<file path="config.mk">
export PLATFORM = ihp-sg13g2
export DESIGN_NAME = uart_transmitter
export DESIGN_NICKNAME = d
export VERILOG_FILES = /design/src/rtl/uart_pkg.sv /design/src/rtl/uart_baud_counter.sv /design/src/rtl/uart_transmitter.sv
export SDC_FILE = /design/constraint.sdc
export NUM_CORES = 1
export LEC_CHECK = 0
export BUFFER_PORTS_ARGS = -buffer_cell sg13g2_buf_2
export CORE_AREA = 35 35 182 185
export DETAILED_ROUTE_END_ITERATION = 12
export DIE_AREA = 0 0 217 220
export GPL_ROUTABILITY_DRIVEN = 0
export PLACE_DENSITY_LB_ADDON = 0.05
export SYNTH_ARGS = -nofsm -noshare
export SYNTH_HDL_FRONTEND = slang
export SYNTH_SLANG_ARGS = --single-unit
</file>
<file path="constraint.sdc">
create_clock -name clk -period 5.05 [get_ports clk]
set_clock_uncertainty 0.2 [all_clocks]
set_input_delay 0 -clock clk [delete_from_list [all_inputs] [get_ports clk]]
set_output_delay 0 -clock clk [all_outputs]
set_load 0.02 [all_outputs]
</file>
<file path="src/rtl/uart_pkg.sv">
// -----------------------------------------------------------------------------
// uart_pkg
// Shared definitions for the UART transmitter and receiver.
//   tx_state_t      : transmitter FSM states (3-bit encoding)
//   LINE_IDLE       : level of the serial line between frames
//   clocks_per_bit(): system clocks per bit period (integer division)
// -----------------------------------------------------------------------------
package uart_pkg;

    typedef enum logic [2:0] {
        IDLE   = 3'd0,
        LOAD   = 3'd1,
        START  = 3'd2,
        DATA   = 3'd3,
        PARITY = 3'd4,
        STOP   = 3'd5
    } tx_state_t;

    localparam logic LINE_IDLE = 1'b1;

    function automatic int unsigned clocks_per_bit(input int unsigned clock_frequency,
                                                   input int unsigned baud_rate);
        return clock_frequency / baud_rate;
    endfunction

endpackage

</file>
<file path="src/rtl/uart_baud_counter.sv">
// -----------------------------------------------------------------------------
// uart_baud_counter
// Bit-period timer shared by the UART transmitter and receiver. While en is
// high it counts 0..CLOCKS_PER_BIT-1 and wraps; the wrap cycle is flagged on
// wrap. Dropping en clears the count so the next bit period starts at 0.
// Ports:
//   clk   in  system clock
//   rst   in  asynchronous active-low reset
//   en    in  count enable
//   wrap  out high for the last cycle of each bit period (combinational)
// -----------------------------------------------------------------------------
module uart_baud_counter #(
    parameter int unsigned CLOCKS_PER_BIT = 10
) (
    input  logic clk,
    input  logic rst,
    input  logic en,
    output logic wrap
);

    localparam logic [31:0] LAST_COUNT = 32'(CLOCKS_PER_BIT - 1);

    logic [31:0] count;

    // NOTE: sequential state is updated with non-blocking assignments only, so
    // every flop samples pre-edge values regardless of process ordering.
    always_ff @(posedge clk or negedge rst) begin
        if (!rst) begin
            count <= '0;
        end else if (!en || count == LAST_COUNT) begin
            count <= '0;
        end else begin
            count <= count + 32'd1;
        end
    end

    assign wrap = en && (count == LAST_COUNT);

endmodule

</file>
<file path="src/rtl/uart_transmitter.sv">
// -----------------------------------------------------------------------------
// uart_transmitter
// Pulls words from a TX FIFO and serialises them onto the UART line:
// start bit (0), WORD_WIDTH data bits LSB first, optional even parity bit,
// STOP_BITS stop bits (1). The line idles high.
// Optional feature: define UART_TX_PARITY_EN to insert the even parity bit.
// Ports:
//   clk    in  system clock
//   rst    in  asynchronous active-low reset
//   din    in  FIFO read data, valid the cycle after re
//   empty  in  FIFO empty flag
//   re     out FIFO read enable, single-cycle pulse issued from IDLE
//   dout   out serial TX line (flop output)
//   busy   out high whenever the FSM is not in IDLE
// -----------------------------------------------------------------------------
module uart_transmitter
    import uart_pkg::*;
#(
    parameter int unsigned CLOCK_FREQUENCY = 32'd100_000_000,
    parameter int unsigned BAUD_RATE       = 32'd115200,
    parameter int unsigned WORD_WIDTH      = 32'd8,
    parameter int unsigned STOP_BITS       = 32'd1
) (
    input  logic                  clk,
    input  logic                  rst,
    input  logic [WORD_WIDTH-1:0] din,
    input  logic                  empty,
    output logic                  re,
    output logic                  dout,
    output logic                  busy
);

    localparam int unsigned CLOCKS_PER_BIT = clocks_per_bit(CLOCK_FREQUENCY, BAUD_RATE);

    if (CLOCKS_PER_BIT < 2) begin : g_bad_clocks_per_bit
        $error("uart_transmitter: CLOCKS_PER_BIT must be at least 2");
    end
    if (STOP_BITS != 1 && STOP_BITS != 2) begin : g_bad_stop_bits
        $error("uart_transmitter: STOP_BITS must be 1 or 2");
    end

    tx_state_t             state, state_next;
    logic [WORD_WIDTH-1:0] shift, shift_next;
    logic [WORD_WIDTH:0]   shift_ext;
    logic [31:0]           bit_cnt, bit_cnt_next;
    logic                  dout_next;
    logic                  count_en;
    logic                  bit_end;
`ifdef UART_TX_PARITY_EN
    logic                  parity, parity_next;
`endif

    assign count_en = state inside {START, DATA, PARITY, STOP};
    assign busy     = (state != IDLE);

    uart_baud_counter #(
        .CLOCKS_PER_BIT(CLOCKS_PER_BIT)
    ) u_baud_counter (
        .clk  (clk),
        .rst  (rst),
        .en   (count_en),
        .wrap (bit_end)
    );

    // NOTE: every signal written here gets a default first, so no path through
    // the case statement can leave one unassigned and infer a latch.
    always_comb begin
        state_next   = state;
        shift_next   = shift;
        bit_cnt_next = bit_cnt;
        dout_next    = dout;
        re           = 1'b0;
`ifdef UART_TX_PARITY_EN
        parity_next  = parity;
`endif
        // Idle-filled view of the shift register; bit 1 is the next data bit.
        shift_ext    = {LINE_IDLE, shift};

        case (state)
            IDLE: begin
                dout_next    = LINE_IDLE;
                bit_cnt_next = '0;
                if (!empty) begin
                    // Gated by rst so no word is popped while held in reset.
                    re         = rst;
                    state_next = LOAD;
                end
            end
            LOAD: begin
                shift_next   = din;
                bit_cnt_next = '0;
                dout_next    = 1'b0;
`ifdef UART_TX_PARITY_EN
                parity_next  = ^din;
`endif
                state_next   = START;
            end
            START: begin
                if (bit_end) begin
                    dout_next  = shift[0];
                    state_next = DATA;
                end
            end
            DATA: begin
                if (bit_end) begin
                    shift_next = shift_ext[WORD_WIDTH:1];
                    if (bit_cnt == WORD_WIDTH - 1) begin
                        bit_cnt_next = '0;
`ifdef UART_TX_PARITY_EN
                        dout_next    = parity;
                        state_next   = PARITY;
`else
                        dout_next    = LINE_IDLE;
                        state_next   = STOP;
`endif
                    end else begin
                        bit_cnt_next = bit_cnt + 32'd1;
                        dout_next    = shift_ext[1];
                    end
                end
            end
`ifdef UART_TX_PARITY_EN
            PARITY: begin
                if (bit_end) begin
                    dout_next  = LINE_IDLE;
                    state_next = STOP;
                end
            end
`endif
            STOP: begin
                dout_next = LINE_IDLE;
                if (bit_end) begin
                    if (bit_cnt == STOP_BITS - 1) begin
                        bit_cnt_next = '0;
                        state_next   = IDLE;
                    end else begin
                        bit_cnt_next = bit_cnt + 32'd1;
                    end
                end
            end
            default: begin
                dout_next  = LINE_IDLE;
                state_next = IDLE;
            end
        endcase
    end

    // NOTE: the shift register is a plain flop bank, not a RAM, so giving it
    // an async reset value costs nothing and keeps the idle line defined.
    always_ff @(posedge clk or negedge rst) begin
        if (!rst) begin
            state   <= IDLE;
            shift   <= '1;
            bit_cnt <= '0;
            dout    <= LINE_IDLE;
`ifdef UART_TX_PARITY_EN
            parity  <= 1'b0;
`endif
        end else begin
            state   <= state_next;
            shift   <= shift_next;
            bit_cnt <= bit_cnt_next;
            dout    <= dout_next;
`ifdef UART_TX_PARITY_EN
            parity  <= parity_next;
`endif
        end
    end

endmodule

</file>
======== Word level (Yosys, flattened, before mapping) ========
Index checks and enable logic that the tools add are counted.
storage, ports and cells
  register bits ........................... 76
  bits of input ports ..................... 11
cells by class
  add/subtract/negate cells ............... 2
  equality and inequality tests ........... 13
  multiplexer cells ....................... 21
  reductions and logical operators ........ 14
operators with widths
  cell                   number
  $mux 32                5
  $pmux 32 s3            1
  $add 32x1->32 const B  2
  $eq 32x10->1 const B   1
  $eq 32x3->1 const B    1
  $logic_not 32->1       1
  $mux 3                 6
  $pmux 8 s2             1
  $pmux 3 s5             1
  $mux 8                 1
  $ne 2x2->1 const B     4
  $eq 3x2->1 const B     2
  $eq 3x3->1 const B     2
  $reduce_and 6->1       1
  $reduce_bool 3->1      2
  $mux 1                 5
  $ne 2x1->1 const B     2
  $reduce_and 2->1       2
  $reduce_bool 4->1      1
  $eq 3x1->1 const B     1
  $logic_not 3->1        1
  $pmux 1 s3             1
  $reduce_and 3->1       1
  $reduce_bool 2->1      1
  4 further kinds        4

======== Longest topological paths before layout ========
Gate-level depths: netlist of the first run.
  depth in word-level cells ............... 5
  gate-level depth with buffers ........... 9
  gate-level depth less buffers ........... 6

======== By module ========
Synthesis of the first run repeated with hierarchy kept, for this count alone.
unflattened totals
  cell total of the unflattened synthesis .. 453
  area, all modules ....................... 7471.6 um^2
modules (own cells, without submodules)
  module             instances  cells an instance  area each (um^2)  seq. area each (um^2)
  uart_transmitter   1          280                4470.6            2155.5
  uart_baud_counter  1          173                3001.0            1567.6

======== Worst setup path after synthesis of the first run ========
No wires, ideal clock.
  kind .................................... register to register
  from .................................... register bit_cnt[1]
  to ...................................... register bit_cnt[31]
  data arrival time ....................... 1.324 ns
  required time ........................... 4.732 ns
  path slack .............................. 3.408 ns
  cell stages (with the launch flop) ...... 10
  period minus slack after synthesis ...... 1.642 ns
  cells stage by stage .................... dfrbpq_1 > and3_1 > buf_8 > and4_1 > buf_2 > nand3_1 > buf_4 > nor4_2 > nand4_1 > mux2_1
on the way
  longest elaborated chain between the ends .. 4
  elaborated cells on any way between the ends .. 8
  classes of those cells .................. 1 x add/sub; 1 x eq/ne; 5 x mux; 1 x reduce/logical
ends and longest elaborated chain
  item                                         line                                              source
  start: declaration                           uart_transmitter.sv:45                            logic [31:0] bit_cnt, bit_cnt_next;
  start signal: assignment                     uart_transmitter.sv:162                           bit_cnt <= bit_cnt_next;
  $add 32x1->32, or another cell as far along  uart_transmitter.sv:117, uart_transmitter.sv:137
  $mux 32, on equally long branches            uart_transmitter.sv:107, uart_transmitter.sv:133
  $mux 32, on equally long branches            uart_transmitter.sv:105, uart_transmitter.sv:132
  $pmux 32 s3 *                                uart_transmitter.sv:79                            case (state)
Mark *: on every way between the ends. The rest lies on a longest branch, timed or not. The select of a mux whose other input is x is not followed.
A chain may end at the register's enable or synchronous reset.

======== Worst setup path in the final report of the first run ========
  from .................................... register u_baud_counter.count[10]
  to ...................................... register shift[2]
on the way
  longest elaborated chain between the ends .. 4
ends and longest elaborated chain
  item                        line                     source
  start: declaration          uart_baud_counter.sv:23  logic [31:0] count;
  start signal: assignment    uart_baud_counter.sv:33  count <= count + 32'd1;
  $eq 32x10->1                uart_baud_counter.sv:37  assign wrap = en && (count == LAST_COUNT);
  $logic_and 1x1->1           uart_baud_counter.sv:37
  $ne 2x2->1 (no line)        n/a
  $reduce_and 2->1 (no line)  n/a
  end signal: assignment      uart_transmitter.sv:161  shift <= shift_next;
  end: declaration            uart_transmitter.sv:43   logic [WORD_WIDTH-1:0] shift, shift_next;
Every way passes these cells.

==> results of run 1 <==
==> worst max-delay path: cells and delay by family (launching register included) <==
kind	cells	cell delay, ns
buffers and inverters	2	0.47
AND/OR/NAND/NOR	4	0.95
flip-flops	1	0.22
AO/OA/AOI/OAI	2	0.22
==> through the flow <==
| step | hold slack [ns] | cell area, um^2 |
|---|---|---|
| detailed placement | 0.00210 | 7410 |
| CTS | 0.0654 | 8340 |
| global placement | -0.00390 | 7410 |
| floorplan | -0.140 | 7400 |
| finish | 0.0773 | 8340 |
| global route | 0.0841 | 8340 |
==> Yosys cell counts (all sizes together) <==
cell type   n  area [um^2]
a21o        3         38.1
nand4      21          229
nand3b      1         12.7
o21ai      16          145
nor3       19          180
nor4       20          250
and3        5         63.5
a21oi      19          178
inv        16         87.1
xnor2      27          392
and4       10          145
xor2       27          392
nor2       77          562
or3         4         50.8
dfrbpq     76         3720
buf        26          303
nand3      27          245
or2         1         9.07
nand2b      4         36.3
and2        6         54.4
nor2b       1         9.07
mux2        1         18.1
nand2      30          218
or4         4         58.1
==> registers in the layout (all words and copies together), names as in the netlist <==
name / count
dout: 1
shift: 8
u_baud_counter.count: 32
state: 3
bit_cnt: 32
==> report_power, final <==
group	switching (W)	internal (W)
Sequential	0.00000107	0.000811
Clock	0.000198	0.000476
Combinational	0.0000103	0.00000846
Total	0.000210	0.00130
==> metal layers <==
layer	part of all wire, %	up-vias	GRT usage (%)
Metal5	0	-	0
Metal1	-	1665	-
Metal2	50	1404	8.36
Metal4	0.83	0	0
Metal3	49	28	6.74
==> kinds of logic after synthesis <==
family          after synthesis  synth area share [%]
xor+xnor                     54                  10.6
flops                        76                  50.3
compound gates               38                  4.88
simple gates                230                  28.7
buf+inv                      42                  5.27
mux                           1                 0.245
==> layout make-up <==
class | count | area, um^2
clock buffers | 17 | 749
clock inverters | 4 | 21.8
fillers | 1318 | 12800
inverters | 16 | 87.1
multi-input cells | 323 | 3290
flip-flops and latches | 76 | 3720
repair buffers | 50 | 477
==> placed cells by master, fill, tap and decap left out <==
| master | n |
|---|---|
| a21o_1 | 3 |
| a21oi_1 | 18 |
| a21oi_2 | 1 |
| and2_1 | 6 |
| and3_1 | 5 |
| and4_1 | 10 |
| buf_1 | 27 |
| buf_16 | 16 |
| buf_2 | 13 |
| buf_8 | 1 |
| dfrbpq_1 | 76 |
| dlygate4sd3_1 | 10 |
| inv_1 | 20 |
| mux2_1 | 1 |
| nand2_1 | 30 |
| nand2b_1 | 4 |
| nand3_1 | 27 |
| nand3b_1 | 1 |
| nand4_1 | 21 |
| nor2_1 | 76 |
| nor2_2 | 1 |
| nor2b_1 | 1 |
| nor3_1 | 18 |
| nor3_2 | 1 |
| nor4_1 | 17 |
| nor4_2 | 3 |
| o21ai_1 | 16 |
| or2_1 | 1 |
| or3_1 | 4 |
| or4_1 | 4 |
| xnor2_1 | 27 |
| xor2_1 | 27 |
==> worst paths after layout <==
kind | start | to | slack (ns) | depth (start not counted)
setup / recovery | u_baud_counter.count[10] | shift[2] | 2.85 | 8
hold / removal | din[7] | shift[7] | 0.08 | 4
setup reg to reg | u_baud_counter.count[10] | shift[2] | 2.85 | 8
hold reg to reg | shift[7] | shift[7] | 0.10 | 2
max in group asynchronous | rst | state[2] | 3.61 | 6
min in group asynchronous | rst | bit_cnt[13] | 0.10 | 2
==> metrics, run 1 <==
f_max=0.454 GHz; CP peak stage delay=0.35 ns; total chip power=0.00151 W; H-tree levels=4; routed wl Metal4=106 um; Pwr Density=180 nW/um^2; Mapped Area=7400 um^2; final count of hold timing violations=0; Least-Margin Pin Slew=0.366 ns; Routed WL=12,700 um; distinct cell type count of the synthesized netlist=31; # DRC=0; critical path's slowest cell=nor3_1; Longest Clk Path Bufs=2; cell count after placement=455; 1st-iter DRT viols=98; Post-CTS Setup Bufs=0; CTS tree=done; Non-Filler Instances=486; unrepaired setup endpoints after global routing=false; die width=217 um; worst skew pair latency=0.30 ns; Rows=38; register bit total from synthesis=76; post-CTS sizing=0; share of post-route cells with drive strength above 1=7.41%; Setup Slack @ Placement=2.85 ns; Finished Core Util=39.6%; Top cell by count, worst path=buf_1; largest net degree at the start of global routing=17; failing checks=max-fanout violations; WL Metal3=6250 um; Worst VDD drop=5.02 mV; Metal2 WL=6350 um; Port Buffers=13; Num CTS Buffers=17; Synth Area per Inst=16.8 um^2; drt pass-1 iters=4; cells along the critical path=nor4_1 -> nand4_1 -> nor3_1 -> buf_1 -> buf_1 -> nand2_1 -> o21ai_1 -> a21oi_1; hold buffers post-CTS=10; Ys Warns=1; initial antenna violation count=0; Die H=220 um; Area growth syn-to-layout=12.8%; Final TNS setup=0 ns; total gr overflow=0; post-route ant nets=0; clock slew at reported path FFs=0.03 ns; Vias=3,097; crit path max fanout=8; die area=47,700 um^2; DP HPWL=9490 um; Cells after Synth=441; Core Area=21,100 um^2; Max-Cap Viols=0; vias per std cell=6.37; Slew Limit Fails=0; Leakage=838 nW; slew margin rel.=85.4%; critical path required time=5.01 ns; CP endpoint kind=flip-flop; post-synthesis sequential area ratio=50.3%; vias in the first global route=3,376; Routed wire per std cell=26.1 um; ANT cells=0; Taps Inserted=0; final worst-path cycle share=43.6%; Mapped Nets=452; Tmin final=2.20 ns; TritonCTS Sinks=76; I/O pins=14; Layout Nets=495; worst hold path type=in -> reg; status=finished with violations; # setup viols final=0; GRT Total Usage=3.74%; max-fanout violation count=1; CTS Root Cell=buf_8; CP Launch Type=flip-flop; worst setup margin=2.85 ns; crit path kind=reg -> reg; WP data arrival=2.16 ns; Starting Density=35.1%; first-pass GRT wire length=20,800 um
Note: power is estimated with default switching activity, not from simulation.
==> inputs of run 2 (changes only) <==
==> constraint.sdc (replaced) <==
create_clock -name clk -period 1.8 [get_ports clk]
set_clock_uncertainty 0.2 [all_clocks]
set_input_delay 0 -clock clk [delete_from_list [all_inputs] [get_ports clk]]
set_output_delay 0 -clock clk [all_outputs]
set_load 0.02 [all_outputs]
==> metrics, run 2 (same netlist as run 1, synthesis figures left out) <==
most common cell after layout, fill and taps aside=nor2_1; sequential share of power=53.7% (was 53.9%); H-tree levels=4 (unchanged); TritonCTS Sinks=76 (unchanged); Metal2 WL=6740 um (was 6350 um); die area=47,700 um^2 (unchanged); routed wl Metal4=83 um (was 106 um); total gr overflow=0 (unchanged); failing checks=max-fanout violations (unchanged); most frequent cells in the layout=76 x nor2_1, 74 x dfrbpq_1, 54 x buf_1 (was 76 x nor2_1, 76 x dfrbpq_1, 30 x nand2_1); flop2flop setup slack=0.08 ns (was 2.85 ns); Longest Clk Path Bufs=2 (unchanged); CP endpoint kind=flip-flop (unchanged); first-pass GRT wire length=22,200 um (was 20,800 um); post-route cell area=8760 um^2 (was 8340 um^2); Routed wire per std cell=25.6 um (was 26.1 um); max-fanout violation count=1 (unchanged); Layout Nets=535 (was 495); slew margin rel.=88.0% (was 85.4%); crit path kind=reg -> reg (unchanged); Leakage=821 nW (was 838 nW); Rows=38 (unchanged); final worst-path cycle share=95.7% (was 43.6%); Least-Margin Pin Slew=0.301 ns (was 0.366 ns); Hold Path End=shift[7] (unchanged); post-route ant nets=0 (unchanged); 1st-iter DRT viols=133 (was 98); Worst R2R Path Depth=7 (was 8); Vias=3,305 (was 3,097); CP Launch Type=flip-flop (unchanged); f_max=0.580 GHz (was 0.454 GHz); GRT Total Usage=3.94% (was 3.74%); launching point of the worst reg2reg path=u_baud_counter.count[13] (was u_baud_counter.count[10]); share of post-route cells with drive strength above 1=10.8% (was 7.41%); crit path max fanout=7 (was 8); vias in the first global route=3,548 (was 3,376); Routed WL=13,500 um (was 12,700 um); initial antenna violation count=0 (unchanged); I/O pins=14 (unchanged); final count of hold timing violations=0 (unchanged); CTS Root Cell=buf_8 (unchanged); Regs by FF count=bit_cnt x32, u_baud_counter.count x32, shift x8 (unchanged); worst hold path type=in -> reg (unchanged); ANT cells=0 (unchanged); Port Buffers=13 (unchanged); Cell Area, Placed=7750 um^2 (was 7410 um^2); Net Sw Power=0.000606 W (was 0.000210 W); DP HPWL=10,100 um (was 9490 um); # DRC=0 (unchanged); min-delay src=din[7] (unchanged); clock slew at reported path FFs=0.03 ns (about the same); WP data arrival=1.70 ns (was 2.16 ns); Slew Limit Fails=0 (unchanged); Num CTS Buffers=17 (unchanged); WL Metal3=6650 um (was 6250 um); worst hold stages=4 (unchanged); # setup viols final=0 (unchanged); Max-Cap Viols=0 (unchanged); Filler cells=1,297 (was 1,318); Die H=220 um (unchanged); reg-to-reg endpoint=bit_cnt[21] (was shift[2]); die width=217 um (unchanged); unrepaired setup endpoints after global routing=true (was false); Int Pwr=0.00363 W (was 0.00130 W); Core Area=21,100 um^2 (unchanged); CTS tree=done (unchanged); largest net degree at the start of global routing=17 (unchanged); Clk pwr share=45.0% (was 44.8%); drt pass-1 iters=4 (unchanged); Taps Inserted=0 (unchanged); worst skew pair latency=0.30 ns (about the same); Net Sw Frac=14.3% (was 13.9%); Starting Density=35.1% (unchanged); vias per std cell=6.28 (was 6.37); Logic pwr share=1.3% (was 1.2%); Finished Core Util=41.5% (was 39.6%); critical path required time=1.78 ns (was 5.01 ns); Pwr Density=484 nW/um^2 (was 180 nW/um^2); Area growth syn-to-layout=18.4% (was 12.8%); status=finished with violations (unchanged); Worst VDD drop=4.25 mV (was 5.02 mV); Tmin final=1.72 ns (was 2.20 ns)
[run 2: worst max path at each step]
stage	start	end
after global placement	u_baud_counter.count[15]	u_baud_counter.count[11]
after CTS	u_baud_counter.count[1]	bit_cnt[26]
final	u_baud_counter.count[13]	bit_cnt[21]
after global routing	u_baud_counter.count[13]	bit_cnt[17]
after detailed placement	u_baud_counter.count[15]	bit_cnt[31]
after floorplan	bit_cnt[1]	bit_cnt[31]
[run 2: area by class of cell]
class / instances / area [um^2] / area share, %
Timing Repair Buffer: 90 / 846 / 9.65
Inverter: 16 / 87.1 / 0.994
Clock buffer: 17 / 749 / 8.55
Clock inverter: 4 / 21.8 / 0.248
Multi-Input combinational cell: 323 / 3330 / 38.0
Sequential cell: 76 / 3730 / 42.5
[run 2: stage by stage]
stage	setup TNS (ns)	hold slack, ns	instances	worst slack, ns	total power, W
after floorplan	0	-0.140	441	0.158	0.00230
after detailed placement	0	-0.000464	493	0.00250	0.00234
final	0	0.0659	526	0.0772	0.00424
after global placement	-1.28	-0.00200	493	-0.0719	0.00234
after global routing	-0.0121	0.0416	526	-0.00740	0.00436
after CTS	0	0.0519	524	0.0309	0.00429
[run 2: timing repair]
item | in CTS | in global routing
endpoints found under the setup margin | 8 | 45
hold buffers | 10 | 0
setup buffers | 0 | 2
hold endpoints to repair | 28 | 0
pin swaps | 0 | 11
gates resized for setup | 3 | 8
[run 2: power groups by stage]
| stage | clock network (W) | registers, W | logic (W) |
|---|---|---|---|
| floorplan | 0 | 0.00230 | 0.00000468 |
| global placement | 0 | 0.00230 | 0.0000431 |
| detailed placement | 0 | 0.00230 | 0.0000433 |
| CTS | 0.00195 | 0.00228 | 0.0000565 |
| global route | 0.00202 | 0.00228 | 0.0000603 |
| finish | 0.00191 | 0.00228 | 0.0000551 |
[run 2: worst max-delay path: stages (launching register included)]
cell,delay [ns]
dfrbpq_1,0.22
nor4_2,0.20
nand4_1,0.17
or3_2,0.30
buf_1,0.14
nor4_1,0.20
xnor2_1,0.13
nor2_1,0.05
[run 2: per-layer routing]
layer | vias up | part of all wire, % | GRT usage [%]
Metal2 | 1542 | 50 | 8.78
Metal5 | - | 0 | 0
Metal4 | 0 | 0.62 | 0
Metal3 | 20 | 49 | 7.12
Metal1 | 1743 | - | -
==> inputs of run 3 (changes only) <==
--- a/config.mk
+++ b/config.mk
@@ -10,7 +10,9 @@
 export DETAILED_ROUTE_END_ITERATION = 12
 export DIE_AREA = 0 0 217 220
 export GPL_ROUTABILITY_DRIVEN = 0
+export GPL_TIMING_DRIVEN = 0
 export PLACE_DENSITY_LB_ADDON = 0.05
+export SLEW_MARGIN = 20
 export SYNTH_ARGS = -nofsm -noshare
 export SYNTH_HDL_FRONTEND = slang
 export SYNTH_SLANG_ARGS = --single-unit
==> metrics, run 3 (same netlist as run 1, synthesis figures left out) <==
first-pass GRT wire length=22,200 um (about the same); WHS=0.0703 ns (was 0.0659 ns); Routed WL=14,000 um (was 13,500 um); Worst R2R Path Depth=10 (was 7); Die H=220 um (unchanged); Least-Margin Pin Slew=0.368 ns (was 0.301 ns); I/O pins=14 (unchanged); total chip power=0.00424 W (about the same); min-delay src=din[7] (unchanged); final count of hold timing violations=0 (unchanged); ANT cells=0 (unchanged); unrepaired setup endpoints after global routing=true (unchanged); drt pass-1 iters=4 (unchanged); Taps Inserted=0 (unchanged); slew margin rel.=85.3% (was 88.0%); GRT Total Usage=4.00% (was 3.94%); Cell Area, Placed=7700 um^2 (was 7750 um^2); CTS tree=done (unchanged); DP HPWL=10,100 um (about the same); CP Launch Type=flip-flop (unchanged); vias per std cell=6.19 (was 6.28); # setup viols final=0 (unchanged); reg-to-reg endpoint=bit_cnt[21] (unchanged); WP data arrival=1.71 ns (was 1.70 ns); H-tree levels=4 (unchanged); post-route ant nets=0 (unchanged); Layout Nets=533 (was 535); most common cell after layout, fill and taps aside=nor2_1 (unchanged); initial antenna violation count=0 (unchanged); Final TNS setup=0 ns (unchanged); launching point of the worst reg2reg path=u_baud_counter.count[10] (was u_baud_counter.count[13]); Rows=38 (unchanged); worst hold stages=4 (unchanged); Leakage=813 nW (was 821 nW); max-fanout violation count=1 (unchanged); flop2flop setup slack=0.07 ns (was 0.08 ns); Tmin final=1.73 ns (was 1.72 ns); Register Area=3730 um^2 (about the same); Vias=3,246 (was 3,305); footprint of the multi-input gates=3370 um^2 (was 3330 um^2); clock slew at reported path FFs=0.03 ns (about the same); Longest Clk Path Bufs=2 (unchanged); 1st-iter DRT viols=105 (was 133); failing checks=max-fanout violations (unchanged); Area growth syn-to-layout=21.0% (was 18.4%); die area=47,700 um^2 (unchanged); largest net degree at the start of global routing=17 (unchanged); crit path max fanout=8 (was 7); Worst VDD drop=9.08 mV (was 4.25 mV); Slew Limit Fails=0 (unchanged); die width=217 um (unchanged); share of post-route cells with drive strength above 1=14.9% (was 10.8%); CTS Root Cell=buf_8 (unchanged); total gr overflow=0 (unchanged); vias in the first global route=3,414 (was 3,548); worst hold path type=in -> reg (unchanged); Routed wire per std cell=26.7 um (was 25.6 um); worst skew pair latency=0.29 ns (was 0.30 ns); Starting Density=35.1% (unchanged); Num CTS Buffers=17 (unchanged); Max-Cap Viols=0 (unchanged); Pwr Density=474 nW/um^2 (was 484 nW/um^2); Regs by FF count=bit_cnt x32, u_baud_counter.count x32, shift x8 (unchanged); final worst-path cycle share=96.4% (was 95.7%); post-route cell area=8950 um^2 (was 8760 um^2); critical path required time=1.77 ns (was 1.78 ns); status=finished with violations (unchanged); most frequent cells in the layout=76 x nor2_1, 72 x dfrbpq_1, 37 x buf_1 (was 76 x nor2_1, 74 x dfrbpq_1, 54 x buf_1); crit path kind=reg -> reg (unchanged); Filler cells=1,281 (was 1,297); Hold Path End=shift[7] (unchanged); TritonCTS Sinks=76 (unchanged); # DRC=0 (unchanged); f_max=0.576 GHz (was 0.580 GHz); CP endpoint kind=flip-flop (unchanged); Core Area=21,100 um^2 (unchanged); Port Buffers=13 (unchanged)
[run 3: changes by cell type in the layout (fill, tap and decap cells not counted), moves of 2 or more]
cell,before,now
buf_1,54,37
buf_2,21,25
buf_4,2,4
buf_8,4,13
dfrbpq_1,74,72
dfrbpq_2,2,4
nor3_1,17,14
nor3_2,2,5
[run 3: report_power, final]
group          internal [W]  switching [W]
Sequential          0.00228     0.00000313
Clock               0.00133       0.000574
Combinational     0.0000240      0.0000313
[run 3: worst max path at each step]
stage | to | depth (start not counted) | from
detailed placement | bit_cnt[4] | 10 | u_baud_counter.count[12]
CTS | bit_cnt[4] | 11 | u_baud_counter.count[25]
global route | bit_cnt[31] | 9 | bit_cnt[2]
global placement | bit_cnt[26] | 7 | u_baud_counter.count[12]
floorplan | bit_cnt[31] | 9 | bit_cnt[1]
finish | bit_cnt[21] | 10 | u_baud_counter.count[10]
[run 3: worst max-delay path, cell delays in order, from the launching register on]
cell and delay (ns):
dfrbpq_1 0.18, buf_8 0.08, nor4_1 0.15, nand4_1 0.21, or3_1 0.19, buf_8 0.09
buf_2 0.10, buf_8 0.10, nor4_2 0.15, xnor2_1 0.12, nor2_1 0.04
[run 3: cell type report]
type / instances / area share [%]
clock inverter: 4 / 0.243
inverter: 16 / 0.973
multi-input combinational: 323 / 37.6
timing repair buffer: 62 / 7.23
buffer: 26 / 3.93
sequential: 76 / 41.7
clock buffer: 17 / 8.37
[run 3: metal layers]
metal / global-route usage, % / up-vias / share of wire [%] / routed length (um)
Metal4: 0 / 0 / 0.44 / 62
Metal3: 7.44 / 15 / 50 / 7040
Metal1: - / 1748 / - / -
Metal5: 0 / - / 0 / 0
Metal2: 8.65 / 1483 / 49 / 6870
[run 3: timing repair]
item	CTS	global route
cloned	0	0
hold buffers	10	0
pin swaps	4	15
setup endpoints to repair	31	52
setup buffers	4	11
gates resized for setup	10	23
hold endpoints to repair	11	0
[run 3: through the flow]
step	worst slack, ns	util, %	std cells
final	0.0652	42.4	524
after detailed placement	-0.289	36.5	479
after floorplan	0.158	-	441
after CTS	-0.0117	41.3	514
after global placement	-0.0238	35.6	454
after global routing	-0.0590	42.4	524
